--- src/rtl/parity_step_counter.sv ---
// Even/odd stride counter: counts by 2 through values of one parity, with load, enable and wrap/saturate limits.
// Latency: one clk from sampled inputs to data_out/tc/sat; aligned is combinational on data_out and parity_sel.
// Backpressure: none; the count advances on every enabled edge, and load takes priority over en.
//
// Ports:
//   clk        rising-edge clock
//   rst        asynchronous active-low reset (clears data_out, tc, sat)
//   load       synchronous parallel load of data_in (priority over en)
//   data_in    load value, either parity
//   en         count enable
//   up         1: count up, 0: count down
//   parity_sel 0: even sequence, 1: odd sequence
//   data_out   registered count
//   aligned    data_out[0] == parity_sel
//   tc         one-cycle pulse on a wrap or saturation event
//   sat        sticky saturation flag, cleared by load or rst
module parity_step_counter #(
  parameter int WIDTH = 4,
  parameter bit WRAP  = 1'b1
) (
  input  logic             clk,
  input  logic             rst,
  input  logic             load,
  input  logic [WIDTH-1:0] data_in,
  input  logic             en,
  input  logic             up,
  input  logic             parity_sel,
  output logic [WIDTH-1:0] data_out,
  output logic             aligned,
  output logic             tc,
  output logic             sat
);

  localparam logic [WIDTH:0]   ONE     = (WIDTH+1)'(1);
  localparam logic [WIDTH:0]   TWO     = (WIDTH+1)'(2);
  localparam logic [WIDTH-1:0] ALL_ONE = '1;
  localparam logic [WIDTH-1:0] MAX_M1  = {{(WIDTH-1){1'b1}}, 1'b0};
  localparam logic [WIDTH-1:0] VAL_ONE = WIDTH'(1);

  logic [WIDTH-1:0] cnt_q, cnt_d;
  logic             tc_q, tc_d;
  logic             sat_q, sat_d;

  // Extra top bit carries the carry/borrow used for limit detection.
  logic [WIDTH:0]   inc1, dec1, inc2, dec2;
  logic [WIDTH-1:0] lo_p, hi_p;

  always_comb begin
    inc1 = {1'b0, cnt_q} + ONE;
    dec1 = {1'b0, cnt_q} - ONE;
    inc2 = {1'b0, cnt_q} + TWO;
    dec2 = {1'b0, cnt_q} - TWO;
    // Lowest / highest value of the selected parity: LSB is the parity, the rest are 0s / 1s.
    lo_p = {{(WIDTH-1){1'b0}}, parity_sel};
    hi_p = {{(WIDTH-1){1'b1}}, parity_sel};
  end

  assign aligned = (cnt_q[0] == parity_sel);

  always_comb begin
    cnt_d = cnt_q;
    tc_d  = 1'b0;
    sat_d = sat_q;
    if (load) begin
      cnt_d = data_in;
      sat_d = 1'b0;
    end else if (en) begin
      if (!aligned) begin
        // Single step onto the selected parity.
        if (up) begin
          if (inc1[WIDTH]) begin
            tc_d = 1'b1;
            if (WRAP) begin
              cnt_d = '0;
            end else begin
              cnt_d = MAX_M1;
              sat_d = 1'b1;
            end
          end else begin
            cnt_d = inc1[WIDTH-1:0];
          end
        end else begin
          if (dec1[WIDTH]) begin
            tc_d = 1'b1;
            if (WRAP) begin
              cnt_d = ALL_ONE;
            end else begin
              cnt_d = VAL_ONE;
              sat_d = 1'b1;
            end
          end else begin
            cnt_d = dec1[WIDTH-1:0];
          end
        end
      end else begin
        // Stride of 2 within the parity; a carry/borrow means we sit on HI_p/LO_p.
        if (up) begin
          if (inc2[WIDTH]) begin
            tc_d = 1'b1;
            if (WRAP) begin
              cnt_d = lo_p;
            end else begin
              sat_d = 1'b1;
            end
          end else begin
            cnt_d = inc2[WIDTH-1:0];
          end
        end else begin
          if (dec2[WIDTH]) begin
            tc_d = 1'b1;
            if (WRAP) begin
              cnt_d = hi_p;
            end else begin
              sat_d = 1'b1;
            end
          end else begin
            cnt_d = dec2[WIDTH-1:0];
          end
        end
      end
    end
  end

  always_ff @(posedge clk or negedge rst) begin
    if (!rst) begin
      cnt_q <= '0;
      tc_q  <= 1'b0;
      sat_q <= 1'b0;
    end else begin
      cnt_q <= cnt_d;
      tc_q  <= tc_d;
      sat_q <= sat_d;
    end
  end

  assign data_out = cnt_q;
  assign tc       = tc_q;
  assign sat      = sat_q;

endmodule
--- config.mk ---
export PLATFORM = ihp-sg13g2
export DESIGN_NAME = parity_step_counter
export DESIGN_NICKNAME = d
export VERILOG_FILES = /design/src/rtl/parity_step_counter.sv
export SDC_FILE = /design/constraint.sdc
export NUM_CORES = 1
export LEC_CHECK = 0
export ABC_AREA = 1
export ABC_CLOCK_PERIOD_IN_PS = 2350
export BUFFER_PORTS_ARGS = -buffer_cell sg13g2_buf_2
export CORE_AREA = 25 25 88 91
export DETAILED_ROUTE_END_ITERATION = 6
export DIE_AREA = 0 0 113 116
export SLEW_MARGIN = 20
export SYNTH_ARGS = -nofsm -noshare
export SYNTH_HDL_FRONTEND = slang
export SYNTH_SLANG_ARGS = --single-unit
--- constraint.sdc ---
create_clock -name clk -period 2.35 [get_ports clk]
set_clock_uncertainty 0.2 [all_clocks]
set_input_delay 0.5875 -clock clk [delete_from_list [all_inputs] [get_ports clk]]
set_output_delay 0.5875 -clock clk [all_outputs]
set_load 0.01 [all_outputs]
Word level (Yosys, flattened, before mapping)
Cells that the tools add are included.
{"block": "totals", "regBits": 5, "wordCells": 26, "input_bits": 10, "output_inout_bits": 7}
{"block": "classes", "n_reduce_logical": 1, "add_sub_neg": 4, "n_mux": 18, "eq_ne": 1}
{"cell": "4-bit two-way mux", "count": 9}
{"cell": "1-bit two-way mux", "count": 9}
{"cell": "4-bit by 1-bit adder with 5-bit output (second input constant)", "count": 1}
{"cell": "4-bit by 2-bit adder with 5-bit output (second input constant)", "count": 1}
{"cell": "4-bit by 1-bit subtractor with 5-bit output (second input constant)", "count": 1}
{"cell": "4-bit by 2-bit subtractor with 5-bit output (second input constant)", "count": 1}
{"cell": "2-bit nonzero test", "count": 1}
{"cell": "1-bit == test", "count": 1}

Longest topological paths before layout
Gate-level depths: netlist (run 1).
{"block": "depth", "ltp_word": 6, "depth_mapped": 9, "ltp_nobuf": 9}

Worst setup path after synthesis (run 1)
Ideal clock, no wire load.
{"block": "synth_path", "path_kind": "input-to-output", "start": "input port parity_sel", "end": "output port aligned", "n_path_buf": 0, "slack_ps": 736, "required_time_ps": 1562, "path_stages": 4, "t_arrival_ps": 827, "cell_sequence": "inv_4 nor2_2 nand2b_2 inv_1"}
{"block": "synth_via", "elab_chain_len": 1}
{"element": "from (decl)", "line_no": "27", "source": "input logic parity_sel,"}
{"element": "1-bit == test", "line_no": "58", "source": "assign aligned = (cnt_q[0] == parity_sel);"}
{"element": "to (decl)", "line_no": "29", "source": "output logic aligned,"}
Every way passes these cells.

Worst setup path in the final report (run 1)
Ends and elaborated chain as after synthesis.

==> results of run 1 <==
report_power, final:
| group | internal [W] | total (W) | switching (W) |
|---|---|---|---|
| clock network | 0.0000263 | 0.0000476 | 0.0000211 |
| logic | 0.0000359 | 0.0000780 | 0.0000421 |
| registers | 0.000129 | 0.000142 | 0.0000132 |
| total | 0.000191 | 0.000268 | 0.0000764 |
state kept, by name, indices dropped and copies added (netlist names):
register,count
tc,1
data_out,4
path summary, 6_finish.rpt:
path / start / to / slack (ns) / cells after the start
min in group asynchronous: rst / data_out[0]$_DFFE_PN0P_ / 0.45 / 1
worst max-delay path: parity_sel / aligned / 0.57 / 6
worst min-delay path: data_out[0]$_DFFE_PN0P_ / data_out[0]$_DFFE_PN0P_ / 0.18 / 2
max in group asynchronous: rst / data_out[3]$_DFFE_PN0P_ / 1.47 / 1
worst min register to register: data_out[0]$_DFFE_PN0P_ / data_out[0]$_DFFE_PN0P_ / 0.18 / 2
worst max register to register: data_out[1]$_DFFE_PN0P_ / data_out[3]$_DFFE_PN0P_ / 1.27 / 6
kinds of logic (layout without fill, tap and decap cells):
logic type | Yosys count | count (layout) | share of synthesized area [%]
simple gates | 39 | 39 | 43.09
compound gates | 11 | 11 | 14.05
buf+inv | 10 | 28 | 8.260
flops | 5 | 5 | 30.14
xor+xnor | 2 | 2 | 3.572
other cells | 1 | 1 | 0.8930
cells in the mapped netlist:
cell | number | area share, %
nand2_1 | 15 | 13
inv_1 | 7 | 4.7
nand2_2 | 6 | 8.0
dfrbpq_1 | 5 | 30
nand3_1 | 5 | 5.6
nor2_1 | 4 | 3.6
nor2_2 | 4 | 5.4
o21ai_1 | 4 | 4.5
a22oi_1 | 3 | 4.0
a21oi_1 | 2 | 2.2
inv_4 | 2 | 2.7
nand2b_2 | 2 | 3.6
xnor2_1 | 2 | 3.6
a21o_1 | 1 | 1.6
a21oi_2 | 1 | 1.8
and2_2 | 1 | 1.3
buf_1 | 1 | 0.89
nand2b_1 | 1 | 1.1
nor3_1 | 1 | 1.1
tielo | 1 | 0.89
worst reg2reg max path: cells and delay by family, from the launching register on:
| kind | cells | stage delay [ns] |
|---|---|---|
| AND/OR/NAND/NOR | 4 | 0.32 |
| flip-flops | 1 | 0.27 |
| AO/OA/AOI/OAI | 1 | 0.09 |
| XOR/XNOR | 1 | 0.07 |
layout make-up:
cell class | instances | area, µm² | area share [%]
inverters | 9 | 59.88 | 6.145
clock inverters | 1 | 5.443 | 0.5587
clock buffers | 3 | 27.22 | 2.793
multi-input cells | 52 | 493.5 | 50.65
flip-flops and latches | 5 | 244.9 | 25.14
repair buffers | 15 | 136.1 | 13.97
tie cells | 1 | 7.258 | 0.7449
routing by layer:
| metal | track usage (%) | wire [µm] | vias to the layer above |
|---|---|---|---|
| Metal5 | 0 | 0 | - |
| Metal4 | 0 | 22 | 0 |
| Metal1 | - | - | 253 |
| Metal2 | 4.887 | 880 | 173 |
| Metal3 | 3.527 | 851 | 3 |
metrics by stage:
| step | utilization, % | instances | total power, W | area, µm² |
|---|---|---|---|---|
| 5_1_grt | 24.30 | 86 | 0.0002883 | 974.3 |
| 3_5_place_dp | 23.48 | 82 | 0.0002230 | 941.7 |
| 3_3_place_gp | 23.48 | 82 | 0.0002210 | 941.7 |
| 2_1_floorplan | - | 68 | 0.0001926 | 812.9 |
| 6_report | 24.30 | 86 | 0.0002675 | 974.3 |
| 4_1_cts | 24.30 | 86 | 0.0002708 | 974.3 |
==> flow_summary.html, run 1 <==
<table>
<tr><th>Metric</th><th>Value</th></tr>
<tr><th colspan="2">Worst setup path</th></tr>
<tr><td>Startpoint types</td><td>input pin</td></tr>
<tr><td>Arrival time at the worst endpoint</td><td>1.00 ns</td></tr>
<tr><td>Critical-path top delay cell</td><td>nand2b_2</td></tr>
<tr><td>Maximum fanout along the worst path</td><td>3</td></tr>
<tr><td>Critical-path cell list</td><td>buf_2 &gt; inv_4 &gt; nor2_2 &gt; nand2b_2 &gt; inv_1 &gt; buf_2</td></tr>
<tr><td>Kind of cell adding the most delay to the critical path</td><td>buffers and inverters</td></tr>
<tr><td>Worst Path Buf+Inv</td><td>4</td></tr>
<tr><td>Endpoint required time on the critical path</td><td>1.56 ns</td></tr>
<tr><td>Max incr delay on CP</td><td>0.13 ns</td></tr>
<tr><td>WS Path Type</td><td>input pin to output port</td></tr>
<tr><td>Worst setup EP type</td><td>output port</td></tr>
<tr><td>Cell repeated most along the worst path</td><td>buf_2</td></tr>
<tr><th colspan="2">Timing</th></tr>
<tr><td>Total Negative Setup Slacks</td><td>0 ns</td></tr>
<tr><td>Number of pins with negative max-slew slack in the final report</td><td>0</td></tr>
<tr><td>Final number of hold-violating endpoints</td><td>0</td></tr>
<tr><td>Transition at the pin with the smallest max-transition slack</td><td>0.2041 ns</td></tr>
<tr><td>Final setup violation count</td><td>0</td></tr>
<tr><td>FMAX</td><td>560.4 MHz</td></tr>
<tr><td>Pins over their fanout limit</td><td>0</td></tr>
<tr><td>Final Hold Slack</td><td>0.1809 ns</td></tr>
<tr><td>Share of the cycle needed by the critical path after routing</td><td>75.93%</td></tr>
<tr><td>Max_slew headroom</td><td>91.86%</td></tr>
<tr><td>Setup repair after global routing missed its margin</td><td>no</td></tr>
<tr><td>Fin worst setup slack</td><td>0.5657 ns</td></tr>
<tr><td>Post-route minimum period</td><td>1.784 ns</td></tr>
<tr><th colspan="2">Power</th></tr>
<tr><td>Pwr per Cell Area</td><td>274.6 nW/µm²</td></tr>
<tr><td>Leakage component of the power</td><td>about 190 nW</td></tr>
<tr><td>Worst supply voltage drop on vdd</td><td>between 0.8 and 0.9 mV</td></tr>
<tr><th colspan="2">Clocking</th></tr>
<tr><td>Clock slew at reported path FFs</td><td>0.04 ns</td></tr>
<tr><td>Number of hold buffers added after cts</td><td>0</td></tr>
<tr><td>Number of post-CTS setup repair buffers</td><td>0</td></tr>
<tr><td>Total CTS buffers</td><td>3</td></tr>
<tr><td>Post-cts gate resize count</td><td>0</td></tr>
<tr><td>Clock net sink count</td><td>5</td></tr>
<tr><td>TritonCTS clock tree</td><td>built</td></tr>
<tr><td>Later-pin clock latency in the skew report</td><td>0.14 ns</td></tr>
<tr><td>CTS root buf</td><td>buf_2</td></tr>
<tr><td>CTS H-tree depth</td><td>1</td></tr>
<tr><td>Buffer levels on the longest clock path</td><td>2</td></tr>
<tr><th colspan="2">Synth</th></tr>
<tr><td>Yosys warns</td><td>1</td></tr>
<tr><td>Synthesized instance count</td><td>68</td></tr>
<tr><td>Mapped Area</td><td>812.9 µm²</td></tr>
<tr><td>Portion of the post-synthesis area used by sequential elements</td><td>~30%</td></tr>
<tr><td>Post-synth net total</td><td>78</td></tr>
<tr><td>Number of register bits inferred by synthesis</td><td>5</td></tr>
<tr><td>Synth cell types</td><td>20</td></tr>
<tr><td>Post-Synthesis Mean Instance Area</td><td>11.95 µm²</td></tr>
<tr><th colspan="2">Routing</th></tr>
<tr><td>Detailed Route Iter0 Violations</td><td>44</td></tr>
<tr><td>Sum of routed wire length over all layers</td><td>1754 µm</td></tr>
<tr><td>Routed wire length per instance</td><td>20.40 µm</td></tr>
<tr><td>Number of vias in the routed layout</td><td>approximately 430</td></tr>
<tr><td>Mean number of vias per cell</td><td>4.988</td></tr>
<tr><td>Drt pass-1 iters</td><td>4</td></tr>
<tr><td>DRC violation count after routing</td><td>0</td></tr>
<tr><td>Number of nets still failing antenna checks after routing</td><td>0</td></tr>
<tr><th colspan="2">Finish</th></tr>
<tr><td>Post-layout net count</td><td>97</td></tr>
<tr><td>Most common cell after layout, fill and taps aside</td><td>buf_2</td></tr>
<tr><td>Ant diodes</td><td>0</td></tr>
<tr><td>Fraction of layout cells with a size suffix above 1</td><td>about two fifths</td></tr>
<tr><td>Synthesis-to-layout area growth</td><td>19.87%</td></tr>
<tr><td>Most frequent cells in the layout</td><td>buf_2, nand2_1, inv_1</td></tr>
<tr><td># fillers</td><td>296</td></tr>
<tr><th colspan="2">Global route</th></tr>
<tr><td>Overall routing resource usage</td><td>2.074%</td></tr>
<tr><td>GRT Residual Overflow</td><td>0</td></tr>
<tr><td>Initial antenna violation count</td><td>0</td></tr>
<tr><td>First-pass GRT wire length</td><td>about 3000 µm</td></tr>
<tr><td>Pin count of the biggest net entering global routing</td><td>9</td></tr>
<tr><td>Via count of the first global-routing pass</td><td>522</td></tr>
<tr><th colspan="2">Floorplanning</th></tr>
<tr><td>Width of the chip</td><td>approximately 110 µm</td></tr>
<tr><td>Floorplan die area</td><td>13110 µm²</td></tr>
<tr><td>Starting utilization of the core area</td><td>between 20% and 30%</td></tr>
<tr><td>Boundary pin count</td><td>17</td></tr>
<tr><td>Row count</td><td>17</td></tr>
<tr><td>Inserted tap cell count</td><td>0</td></tr>
<tr><td>Core region area</td><td>4010 µm²</td></tr>
<tr><td>Die Ht</td><td>116 µm</td></tr>
<tr><th colspan="2">Place</th></tr>
<tr><td>Placed wire-length estimate</td><td>approximately 1600 µm</td></tr>
<tr><td>Minimum setup slack after placement</td><td>around 0.56 ns</td></tr>
<tr><td>RePlAce Congestion</td><td>just under 0.5</td></tr>
<tr><td>Number of buffers added on ports</td><td>15</td></tr>
<tr><th colspan="2">Status</th></tr>
<tr><td>Outcome</td><td>finished, final reports clean</td></tr>
<tr><th colspan="2">Flow run</th></tr>
<tr><td>Max-capacitance violation count</td><td>0</td></tr>
<tr><th colspan="2">Min path</th></tr>
<tr><td>Hold Path Class</td><td>flip-flop to flip-flop</td></tr>
</table>
(Power assumes the default switching activity.)
==> run 2, diff against run 1 <==
--- a/config.mk
+++ b/config.mk
@@ -6,7 +6,7 @@
 export NUM_CORES = 1
 export LEC_CHECK = 0
 export ABC_AREA = 1
-export ABC_CLOCK_PERIOD_IN_PS = 2350
+export ABC_CLOCK_PERIOD_IN_PS = 1800
 export BUFFER_PORTS_ARGS = -buffer_cell sg13g2_buf_2
 export CORE_AREA = 25 25 88 91
 export DETAILED_ROUTE_END_ITERATION = 6
==> constraint.sdc (replaced) <==
create_clock -name clk -period 1.8 [get_ports clk]
set_clock_uncertainty 0.2 [all_clocks]
set_input_delay 0.45 -clock clk [delete_from_list [all_inputs] [get_ports clk]]
set_output_delay 0.45 -clock clk [all_outputs]
set_load 0.01 [all_outputs]
==> run 2 against run 1 <==
Die area stayed put. Clock power is 31% higher. Flip-flop and latch count unchanged. Highest routed layer unchanged.
==> flow_summary.html, run 2 (synthesized netlist as in run 1, its figures left out) <==
<table>
<tr><th>Metric</th><th>Value</th></tr>
<tr><th colspan="2">Place</th></tr>
<tr><td>Number of buffers added on ports</td><td>15 (unchanged)</td></tr>
<tr><td>Placed wire-length estimate</td><td>1559 µm (about the same)</td></tr>
<tr><td>Minimum setup slack after placement</td><td>0.2806 ns (-0.2766 ns)</td></tr>
<tr><td>RePlAce Congestion</td><td>0.4950 (about the same)</td></tr>
<tr><th colspan="2">Finish</th></tr>
<tr><td>Fraction of layout cells with a size suffix above 1</td><td>39.53% (unchanged)</td></tr>
<tr><td>Most common cell after layout, fill and taps aside</td><td>buf_2</td></tr>
<tr><td>Most frequent cells in the layout</td><td>buf_2, nand2_1, inv_1</td></tr>
<tr><td># fillers</td><td>294 (-0.68%)</td></tr>
<tr><td>Ant diodes</td><td>0 (unchanged)</td></tr>
<tr><td>Flip-flop count of the largest register after layout</td><td>4 (unchanged)</td></tr>
<tr><td>Synthesis-to-layout area growth</td><td>19.87% (unchanged)</td></tr>
<tr><td>Post-layout net count</td><td>97 (unchanged)</td></tr>
<tr><th colspan="2">Worst setup path</th></tr>
<tr><td>Startpoint types</td><td>input pin</td></tr>
<tr><td>Arrival time at the worst endpoint</td><td>0.86 ns (-0.14 ns)</td></tr>
<tr><td>Worst setup EP type</td><td>output port</td></tr>
<tr><td>Maximum fanout along the worst path</td><td>3 (unchanged)</td></tr>
<tr><td>WS Path Type</td><td>input pin to output port</td></tr>
<tr><td>Endpoint required time on the critical path</td><td>1.15 ns (-0.41 ns)</td></tr>
<tr><th colspan="2">Timing</th></tr>
<tr><td>Share of the cycle needed by the critical path after routing</td><td>between 80% and 90%</td></tr>
<tr><td>Final setup violation count</td><td>0 (unchanged)</td></tr>
<tr><td>Final number of hold-violating endpoints</td><td>0 (unchanged)</td></tr>
<tr><td>FMAX</td><td>661.0 MHz</td></tr>
<tr><td>Setup repair after global routing missed its margin</td><td>no</td></tr>
<tr><td>Total Negative Setup Slacks</td><td>0 ns (unchanged)</td></tr>
<tr><td>Transition at the pin with the smallest max-transition slack</td><td>0.2135 ns (+0.009455 ns)</td></tr>
<tr><td>Max_slew headroom</td><td>91.48% (-0.38 points)</td></tr>
<tr><td>Post-route minimum period</td><td>1.513 ns</td></tr>
<tr><td>Fin worst setup slack</td><td>0.2871 ns (-0.2786 ns)</td></tr>
<tr><td>Number of pins with negative max-slew slack in the final report</td><td>0 (unchanged)</td></tr>
<tr><td>Pins over their fanout limit</td><td>0 (unchanged)</td></tr>
<tr><th colspan="2">Power</th></tr>
<tr><td>Worst supply voltage drop on vdd</td><td>9.063 mV (+940%)</td></tr>
<tr><td>Pwr per Cell Area</td><td>359.9 nW/µm² (+31%)</td></tr>
<tr><td>Leakage component of the power</td><td>192.3 nW (+0.41%)</td></tr>
<tr><th colspan="2">Min path</th></tr>
<tr><td>Hold Path Class</td><td>flip-flop to flip-flop</td></tr>
<tr><th colspan="2">Clocking</th></tr>
<tr><td>CTS root buf</td><td>buf_2</td></tr>
<tr><td>Number of post-CTS setup repair buffers</td><td>0 (unchanged)</td></tr>
<tr><td>Post-cts gate resize count</td><td>0 (unchanged)</td></tr>
<tr><td>Clock slew at reported path FFs</td><td>0.04 ns (about the same)</td></tr>
<tr><td>CTS H-tree depth</td><td>1 (unchanged)</td></tr>
<tr><td>TritonCTS clock tree</td><td>built</td></tr>
<tr><td>Later-pin clock latency in the skew report</td><td>0.14 ns (about the same)</td></tr>
<tr><td>Clock net sink count</td><td>5 (unchanged)</td></tr>
<tr><td>Buffer levels on the longest clock path</td><td>2 (unchanged)</td></tr>
<tr><td>Total CTS buffers</td><td>3 (unchanged)</td></tr>
<tr><td>Number of hold buffers added after cts</td><td>0 (unchanged)</td></tr>
<tr><th colspan="2">Floorplanning</th></tr>
<tr><td>Floorplan die area</td><td>13110 µm² (unchanged)</td></tr>
<tr><td>Die Ht</td><td>116 µm (unchanged)</td></tr>
<tr><td>Inserted tap cell count</td><td>0 (unchanged)</td></tr>
<tr><td>Width of the chip</td><td>113 µm (unchanged)</td></tr>
<tr><td>Starting utilization of the core area</td><td>20.27% (unchanged)</td></tr>
<tr><td>Core region area</td><td>4010 µm² (unchanged)</td></tr>
<tr><td>Boundary pin count</td><td>17 (unchanged)</td></tr>
<tr><td>Row count</td><td>17 (unchanged)</td></tr>
<tr><th colspan="2">Routing</th></tr>
<tr><td>Number of nets still failing antenna checks after routing</td><td>0 (unchanged)</td></tr>
<tr><td>Number of vias in the routed layout</td><td>465 (+8.4%)</td></tr>
<tr><td>Sum of routed wire length over all layers</td><td>1802 µm (+2.7%)</td></tr>
<tr><td>Drt pass-1 iters</td><td>4 (unchanged)</td></tr>
<tr><td>Detailed-routed wire length on Metal3</td><td>859 µm (+0.94%)</td></tr>
<tr><td>Routed wire length per instance</td><td>20.95 µm (+2.7%)</td></tr>
<tr><td>DRC violation count after routing</td><td>0 (unchanged)</td></tr>
<tr><td>Wire length the detailed router placed on Metal2</td><td>874 µm (-0.68%)</td></tr>
<tr><td>Routed length on Metal4</td><td>69 µm (+210%)</td></tr>
<tr><td>Detailed Route Iter0 Violations</td><td>21 (-52%)</td></tr>
<tr><td>Mean number of vias per cell</td><td>5.407 (+8.4%)</td></tr>
<tr><th colspan="2">Global route</th></tr>
<tr><td>Overall routing resource usage</td><td>1.980% (-0.094 points)</td></tr>
<tr><td>First-pass GRT wire length</td><td>2786 µm (-6.3%)</td></tr>
<tr><td>Initial antenna violation count</td><td>0 (unchanged)</td></tr>
<tr><td>Via count of the first global-routing pass</td><td>474 (-9.2%)</td></tr>
<tr><td>GRT Residual Overflow</td><td>0 (unchanged)</td></tr>
<tr><td>Pin count of the biggest net entering global routing</td><td>9 (unchanged)</td></tr>
<tr><th colspan="2">Status</th></tr>
<tr><td>Outcome</td><td>finished, final reports clean</td></tr>
<tr><th colspan="2">Flow run</th></tr>
<tr><td>Max-capacitance violation count</td><td>0 (unchanged)</td></tr>
</table>
run 2: cell counts in the layout (fill, tap and decap cells not counted):
No cell type changed its count.
run 2: through the flow:
| step | cells | util [%] | power [W] | hold WS, ns | area (µm²) |
|---|---|---|---|---|---|
| 3_3_place_gp | 82 | 23.48 | 0.0002885 | 0.1809 | 941.7 |
| 4_1_cts | 86 | 24.30 | 0.0003535 | 0.1901 | 974.3 |
| 5_1_grt | 86 | 24.30 | 0.0003751 | 0.2111 | 974.3 |
| 2_1_floorplan | 68 | - | 0.0002514 | 0.1548 | 812.9 |
| 3_5_place_dp | 82 | 23.48 | 0.0002915 | 0.1807 | 941.7 |
| 6_report | 86 | 24.30 | 0.0003507 | 0.1863 | 974.3 |
run 2: cell type report:
cell class | instances | area (µm²) | area share (%)
clock inverter | 1 | 5.443 | 0.5587
clock buffer | 3 | 27.22 | 2.793
timing repair buffer | 15 | 136.1 | 13.97
tie | 1 | 7.258 | 0.7449
multi-input combinational | 52 | 493.5 | 50.65
inverter | 9 | 59.88 | 6.145
sequential | 5 | 244.9 | 25.14
run 2: worst max-delay path: stages:
cell	delay (ns)
buf_2	0.07
inv_4	0.03
nor2_2	0.03
nand2b_2	0.14
inv_1	0.06
buf_2	0.09
run 2: where the power goes:
group / switching, W / internal, W
sequential: 0.0000182 / 0.000168
clock: 0.0000277 / 0.0000343
combinational: 0.0000553 / 0.0000468
total: 0.000101 / 0.000249
run 2: path summary, 6_finish.rpt:
kind	slack [ns]	from	depth (start not counted)	end
worst max-delay path	0.29	parity_sel	6	aligned
worst min-delay path	0.19	data_out[0]$_DFFE_PN0P_	2	data_out[0]$_DFFE_PN0P_
worst max register to register	0.70	data_out[1]$_DFFE_PN0P_	6	data_out[3]$_DFFE_PN0P_
worst min register to register	0.19	data_out[0]$_DFFE_PN0P_	2	data_out[0]$_DFFE_PN0P_
max in group asynchronous	1.06	rst	1	data_out[3]$_DFFE_PN0P_
min in group asynchronous	0.32	rst	1	data_out[0]$_DFFE_PN0P_
run 2: layer usage:
layer,part of all wire [%],track usage [%],up-vias
Metal1,-,-,254
Metal5,0,0,-
Metal2,49,4.993,201
Metal4,3.8,0,0
Metal3,48,3.108,10
==> run 3, diff against run 2 <==
--- a/config.mk
+++ b/config.mk
@@ -6,7 +6,7 @@
 export NUM_CORES = 1
 export LEC_CHECK = 0
 export ABC_AREA = 1
-export ABC_CLOCK_PERIOD_IN_PS = 1800
+export ABC_CLOCK_PERIOD_IN_PS = 1600
 export BUFFER_PORTS_ARGS = -buffer_cell sg13g2_buf_2
 export CORE_AREA = 25 25 88 91
 export DETAILED_ROUTE_END_ITERATION = 6
==> constraint.sdc (replaced) <==
create_clock -name clk -period 1.6 [get_ports clk]
set_clock_uncertainty 0.2 [all_clocks]
set_input_delay 0.4 -clock clk [delete_from_list [all_inputs] [get_ports clk]]
set_output_delay 0.4 -clock clk [all_outputs]
set_load 0.01 [all_outputs]
==> run 3 against run 2 <==
Final cell count unchanged. Non-clock buffer count unchanged. Flip-flop and latch count unchanged. Via count decreased by 8.4%. Combinational power increased by 13%. Sequential share of layout area unchanged. Die area unchanged. Final area unchanged. Critical path type unchanged. First-iteration DRC count increased by 90%. Clock power increased by 15%. Critical endpoint unchanged.
==> flow_summary.html, run 3 (synthesized netlist as in run 1, its figures left out) <==
<table>
<tr><th>Metric</th><th>Value</th></tr>
<tr><th colspan="2">Timing</th></tr>
<tr><td>Setup repair after global routing missed its margin</td><td>no</td></tr>
<tr><td>Number of pins with negative max-slew slack in the final report</td><td>0 (unchanged)</td></tr>
<tr><td>Final number of hold-violating endpoints</td><td>0 (unchanged)</td></tr>
<tr><td>Pins over their fanout limit</td><td>0 (unchanged)</td></tr>
<tr><td>Final Hold Slack</td><td>0.1856 ns (-0.0007460 ns)</td></tr>
<tr><td>Total Negative Setup Slacks</td><td>0 ns (unchanged)</td></tr>
<tr><td>Final setup violation count</td><td>0 (unchanged)</td></tr>
<tr><td>Transition at the pin with the smallest max-transition slack</td><td>0.2195 ns (+0.005927 ns)</td></tr>
<tr><td>Max_slew headroom</td><td>91.25% (-0.24 points)</td></tr>
<tr><td>Fin worst setup slack</td><td>0.1871 ns (-0.09996 ns)</td></tr>
<tr><td>FMAX</td><td>707.8 MHz</td></tr>
<tr><td>Share of the cycle needed by the critical path after routing</td><td>88.30%</td></tr>
<tr><td>Post-route minimum period</td><td>1.413 ns</td></tr>
<tr><th colspan="2">Routing</th></tr>
<tr><td>Drt pass-1 iters</td><td>4 (unchanged)</td></tr>
<tr><td>Wire length the detailed router placed on Metal2</td><td>946 µm (+8.2%)</td></tr>
<tr><td>Detailed-routed wire length on Metal3</td><td>821 µm (-4.4%)</td></tr>
<tr><td>Mean number of vias per cell</td><td>4.953 (-8.4%)</td></tr>
<tr><td>Routed length on Metal4</td><td>0 µm (-100%)</td></tr>
<tr><td>Max layer used</td><td>Metal3</td></tr>
<tr><td>Sum of routed wire length over all layers</td><td>1767 µm (-1.9%)</td></tr>
<tr><td>DRC violation count after routing</td><td>0 (unchanged)</td></tr>
<tr><td>Number of nets still failing antenna checks after routing</td><td>0 (unchanged)</td></tr>
<tr><td>Detailed Route Iter0 Violations</td><td>40 (+90%)</td></tr>
<tr><td>Routed wire length per instance</td><td>20.55 µm (-1.9%)</td></tr>
<tr><td>Number of vias in the routed layout</td><td>426 (-8.4%)</td></tr>
<tr><th colspan="2">Min path</th></tr>
<tr><td>Hold Path Class</td><td>flip-flop to flip-flop</td></tr>
<tr><th colspan="2">Finish</th></tr>
<tr><td>Synthesis-to-layout area growth</td><td>19.87% (unchanged)</td></tr>
<tr><td>Most common cell after layout, fill and taps aside</td><td>buf_2</td></tr>
<tr><td>Post-Route Utilization</td><td>24.30% (unchanged)</td></tr>
<tr><td>Post-route standard cell area excluding fillers</td><td>974.3 µm² (unchanged)</td></tr>
<tr><td>Flip-flop count of the largest register after layout</td><td>4 (unchanged)</td></tr>
<tr><td>Post-layout net count</td><td>97 (unchanged)</td></tr>
<tr><td>Ant diodes</td><td>0 (unchanged)</td></tr>
<tr><td>Fraction of layout cells with a size suffix above 1</td><td>39.53% (unchanged)</td></tr>
<tr><td>Most frequent cells in the layout</td><td>buf_2, nand2_1, inv_1</td></tr>
<tr><th colspan="2">Clocking</th></tr>
<tr><td>Clock net sink count</td><td>5 (unchanged)</td></tr>
<tr><td>Number of post-CTS setup repair buffers</td><td>0 (unchanged)</td></tr>
<tr><td>Number of hold buffers added after cts</td><td>0 (unchanged)</td></tr>
<tr><td>Later-pin clock latency in the skew report</td><td>0.15 ns (about the same)</td></tr>
<tr><td>CTS root buf</td><td>buf_2</td></tr>
<tr><td>Total CTS buffers</td><td>3 (unchanged)</td></tr>
<tr><td>TritonCTS clock tree</td><td>built</td></tr>
<tr><td>Post-cts gate resize count</td><td>0 (unchanged)</td></tr>
<tr><td>Buffer levels on the longest clock path</td><td>2 (unchanged)</td></tr>
<tr><td>CTS H-tree depth</td><td>1 (unchanged)</td></tr>
<tr><td>Clock slew at reported path FFs</td><td>0.04 ns (about the same)</td></tr>
<tr><th colspan="2">Worst setup path</th></tr>
<tr><td>FF-to-FF End</td><td>data_out[3]$_DFFE_PN0P_</td></tr>
<tr><td>Critical Path End</td><td>aligned</td></tr>
<tr><td>Cell repeated most along the worst path</td><td>buf_2</td></tr>
<tr><td>Setup slack on the worst flop-to-flop path</td><td>0.52 ns (-0.18 ns)</td></tr>
<tr><td>Maximum fanout along the worst path</td><td>3 (unchanged)</td></tr>
<tr><td>Critical-path cell list</td><td>buf_2 &gt; inv_4 &gt; nor2_2 &gt; nand2b_2 &gt; inv_1 &gt; buf_2</td></tr>
<tr><td>Worst setup EP type</td><td>output port</td></tr>
<tr><td>Endpoint required time on the critical path</td><td>1.00 ns (-0.15 ns)</td></tr>
<tr><td>CP Launch Point</td><td>parity_sel</td></tr>
<tr><td>Startpoint types</td><td>input pin</td></tr>
<tr><td>Worst-case reg-to-reg path depth</td><td>5 (-1)</td></tr>
<tr><td>Reg2Reg Launch Point</td><td>data_out[0]$_DFFE_PN0P_</td></tr>
<tr><td>Max incr delay on CP</td><td>0.14 ns (about the same)</td></tr>
<tr><td>Critical-path top delay cell</td><td>nand2b_2</td></tr>
<tr><td>WS Path Type</td><td>input pin to output port</td></tr>
<tr><td>Arrival time at the worst endpoint</td><td>0.81 ns (-0.05 ns)</td></tr>
<tr><th colspan="2">Floorplanning</th></tr>
<tr><td>Core region area</td><td>4010 µm² (unchanged)</td></tr>
<tr><td>Width of the chip</td><td>113 µm (unchanged)</td></tr>
<tr><td>Row count</td><td>17 (unchanged)</td></tr>
<tr><td>Boundary pin count</td><td>17 (unchanged)</td></tr>
<tr><td>Inserted tap cell count</td><td>0 (unchanged)</td></tr>
<tr><td>Starting utilization of the core area</td><td>20.27% (unchanged)</td></tr>
<tr><td>Die Ht</td><td>116 µm (unchanged)</td></tr>
<tr><td>Floorplan die area</td><td>13110 µm² (unchanged)</td></tr>
<tr><th colspan="2">Place</th></tr>
<tr><td>RePlAce Congestion</td><td>0.4946 (about the same)</td></tr>
<tr><td>Number of buffers added on ports</td><td>15 (unchanged)</td></tr>
<tr><td>Placed inst area</td><td>941.7 µm² (unchanged)</td></tr>
<tr><td>Placed wire-length estimate</td><td>1538 µm (-1.4%)</td></tr>
<tr><td>Minimum setup slack after placement</td><td>0.1827 ns (-0.09792 ns)</td></tr>
<tr><th colspan="2">Global route</th></tr>
<tr><td>Pin count of the biggest net entering global routing</td><td>9 (unchanged)</td></tr>
<tr><td>Overall routing resource usage</td><td>1.886% (-0.094 points)</td></tr>
<tr><td>Via count of the first global-routing pass</td><td>466 (-1.7%)</td></tr>
<tr><td>GRT Residual Overflow</td><td>0 (unchanged)</td></tr>
<tr><td>First-pass GRT wire length</td><td>2707 µm (-2.8%)</td></tr>
<tr><td>Initial antenna violation count</td><td>0 (unchanged)</td></tr>
<tr><th colspan="2">Status</th></tr>
<tr><td>Outcome</td><td>finished, final reports clean</td></tr>
<tr><th colspan="2">Power</th></tr>
<tr><td>Pwr per Cell Area</td><td>406.1 nW/µm² (+13%)</td></tr>
<tr><td>Worst supply voltage drop on vdd</td><td>1.437 mV (-84%)</td></tr>
<tr><td>Leakage component of the power</td><td>192.3 nW (unchanged)</td></tr>
<tr><th colspan="2">Flow run</th></tr>
<tr><td>Max-capacitance violation count</td><td>0 (unchanged)</td></tr>
</table>
run 3: cell counts in the layout (fill, tap and decap cells not counted):
No cell type changed its count.
run 3: worst min path at each step:
stage | from | to | slack [ns] | depth (start not counted)
after global routing | data_out[0]$_DFFE_PN0P_ | data_out[0]$_DFFE_PN0P_ | 0.21 | 2
after global placement | data_out[0]$_DFFE_PN0P_ | data_out[0]$_DFFE_PN0P_ | 0.18 | 2
after detailed placement | data_out[0]$_DFFE_PN0P_ | data_out[0]$_DFFE_PN0P_ | 0.18 | 2
final | data_out[0]$_DFFE_PN0P_ | data_out[0]$_DFFE_PN0P_ | 0.19 | 2
after CTS | data_out[0]$_DFFE_PN0P_ | data_out[0]$_DFFE_PN0P_ | 0.19 | 2
after floorplan | data_out[0]$_DFFE_PN0P_ | data_out[0]$_DFFE_PN0P_ | 0.15 | 2
run 3: final cells by class:
type,instances,area [µm²]
repair buffers,15,136.1
clock buffers,3,27.22
inverters,9,59.88
clock inverters,1,5.443
fillers,294,3035
tie cells,1,7.258
flip-flops and latches,5,244.9
multi-input cells,52,493.5
run 3: where the power goes:
group          internal (W)  switching (W)  total (W)
logic             0.0000527      0.0000625   0.000115
clock network     0.0000386      0.0000329  0.0000717
registers          0.000189      0.0000198   0.000209
total              0.000280       0.000115   0.000396
run 3: metal layers:
metal	track usage (%)	vias up
Metal5	0	-
Metal4	0	0
Metal3	2.884	0
Metal2	4.852	168
Metal1	-	258
run 3: worst max-delay path: cells and delay by family:
kind / cells / cell delay, ns
buf+inv: 4 / 0.25
simple gates: 2 / 0.17
run 3: through the flow:
stage | cells | power (W)
finish | 86 | 0.0003957
global route | 86 | 0.0004191
CTS | 86 | 0.0003983
detailed placement | 82 | 0.0003274
global placement | 82 | 0.0003246
floorplan | 68 | 0.0002828
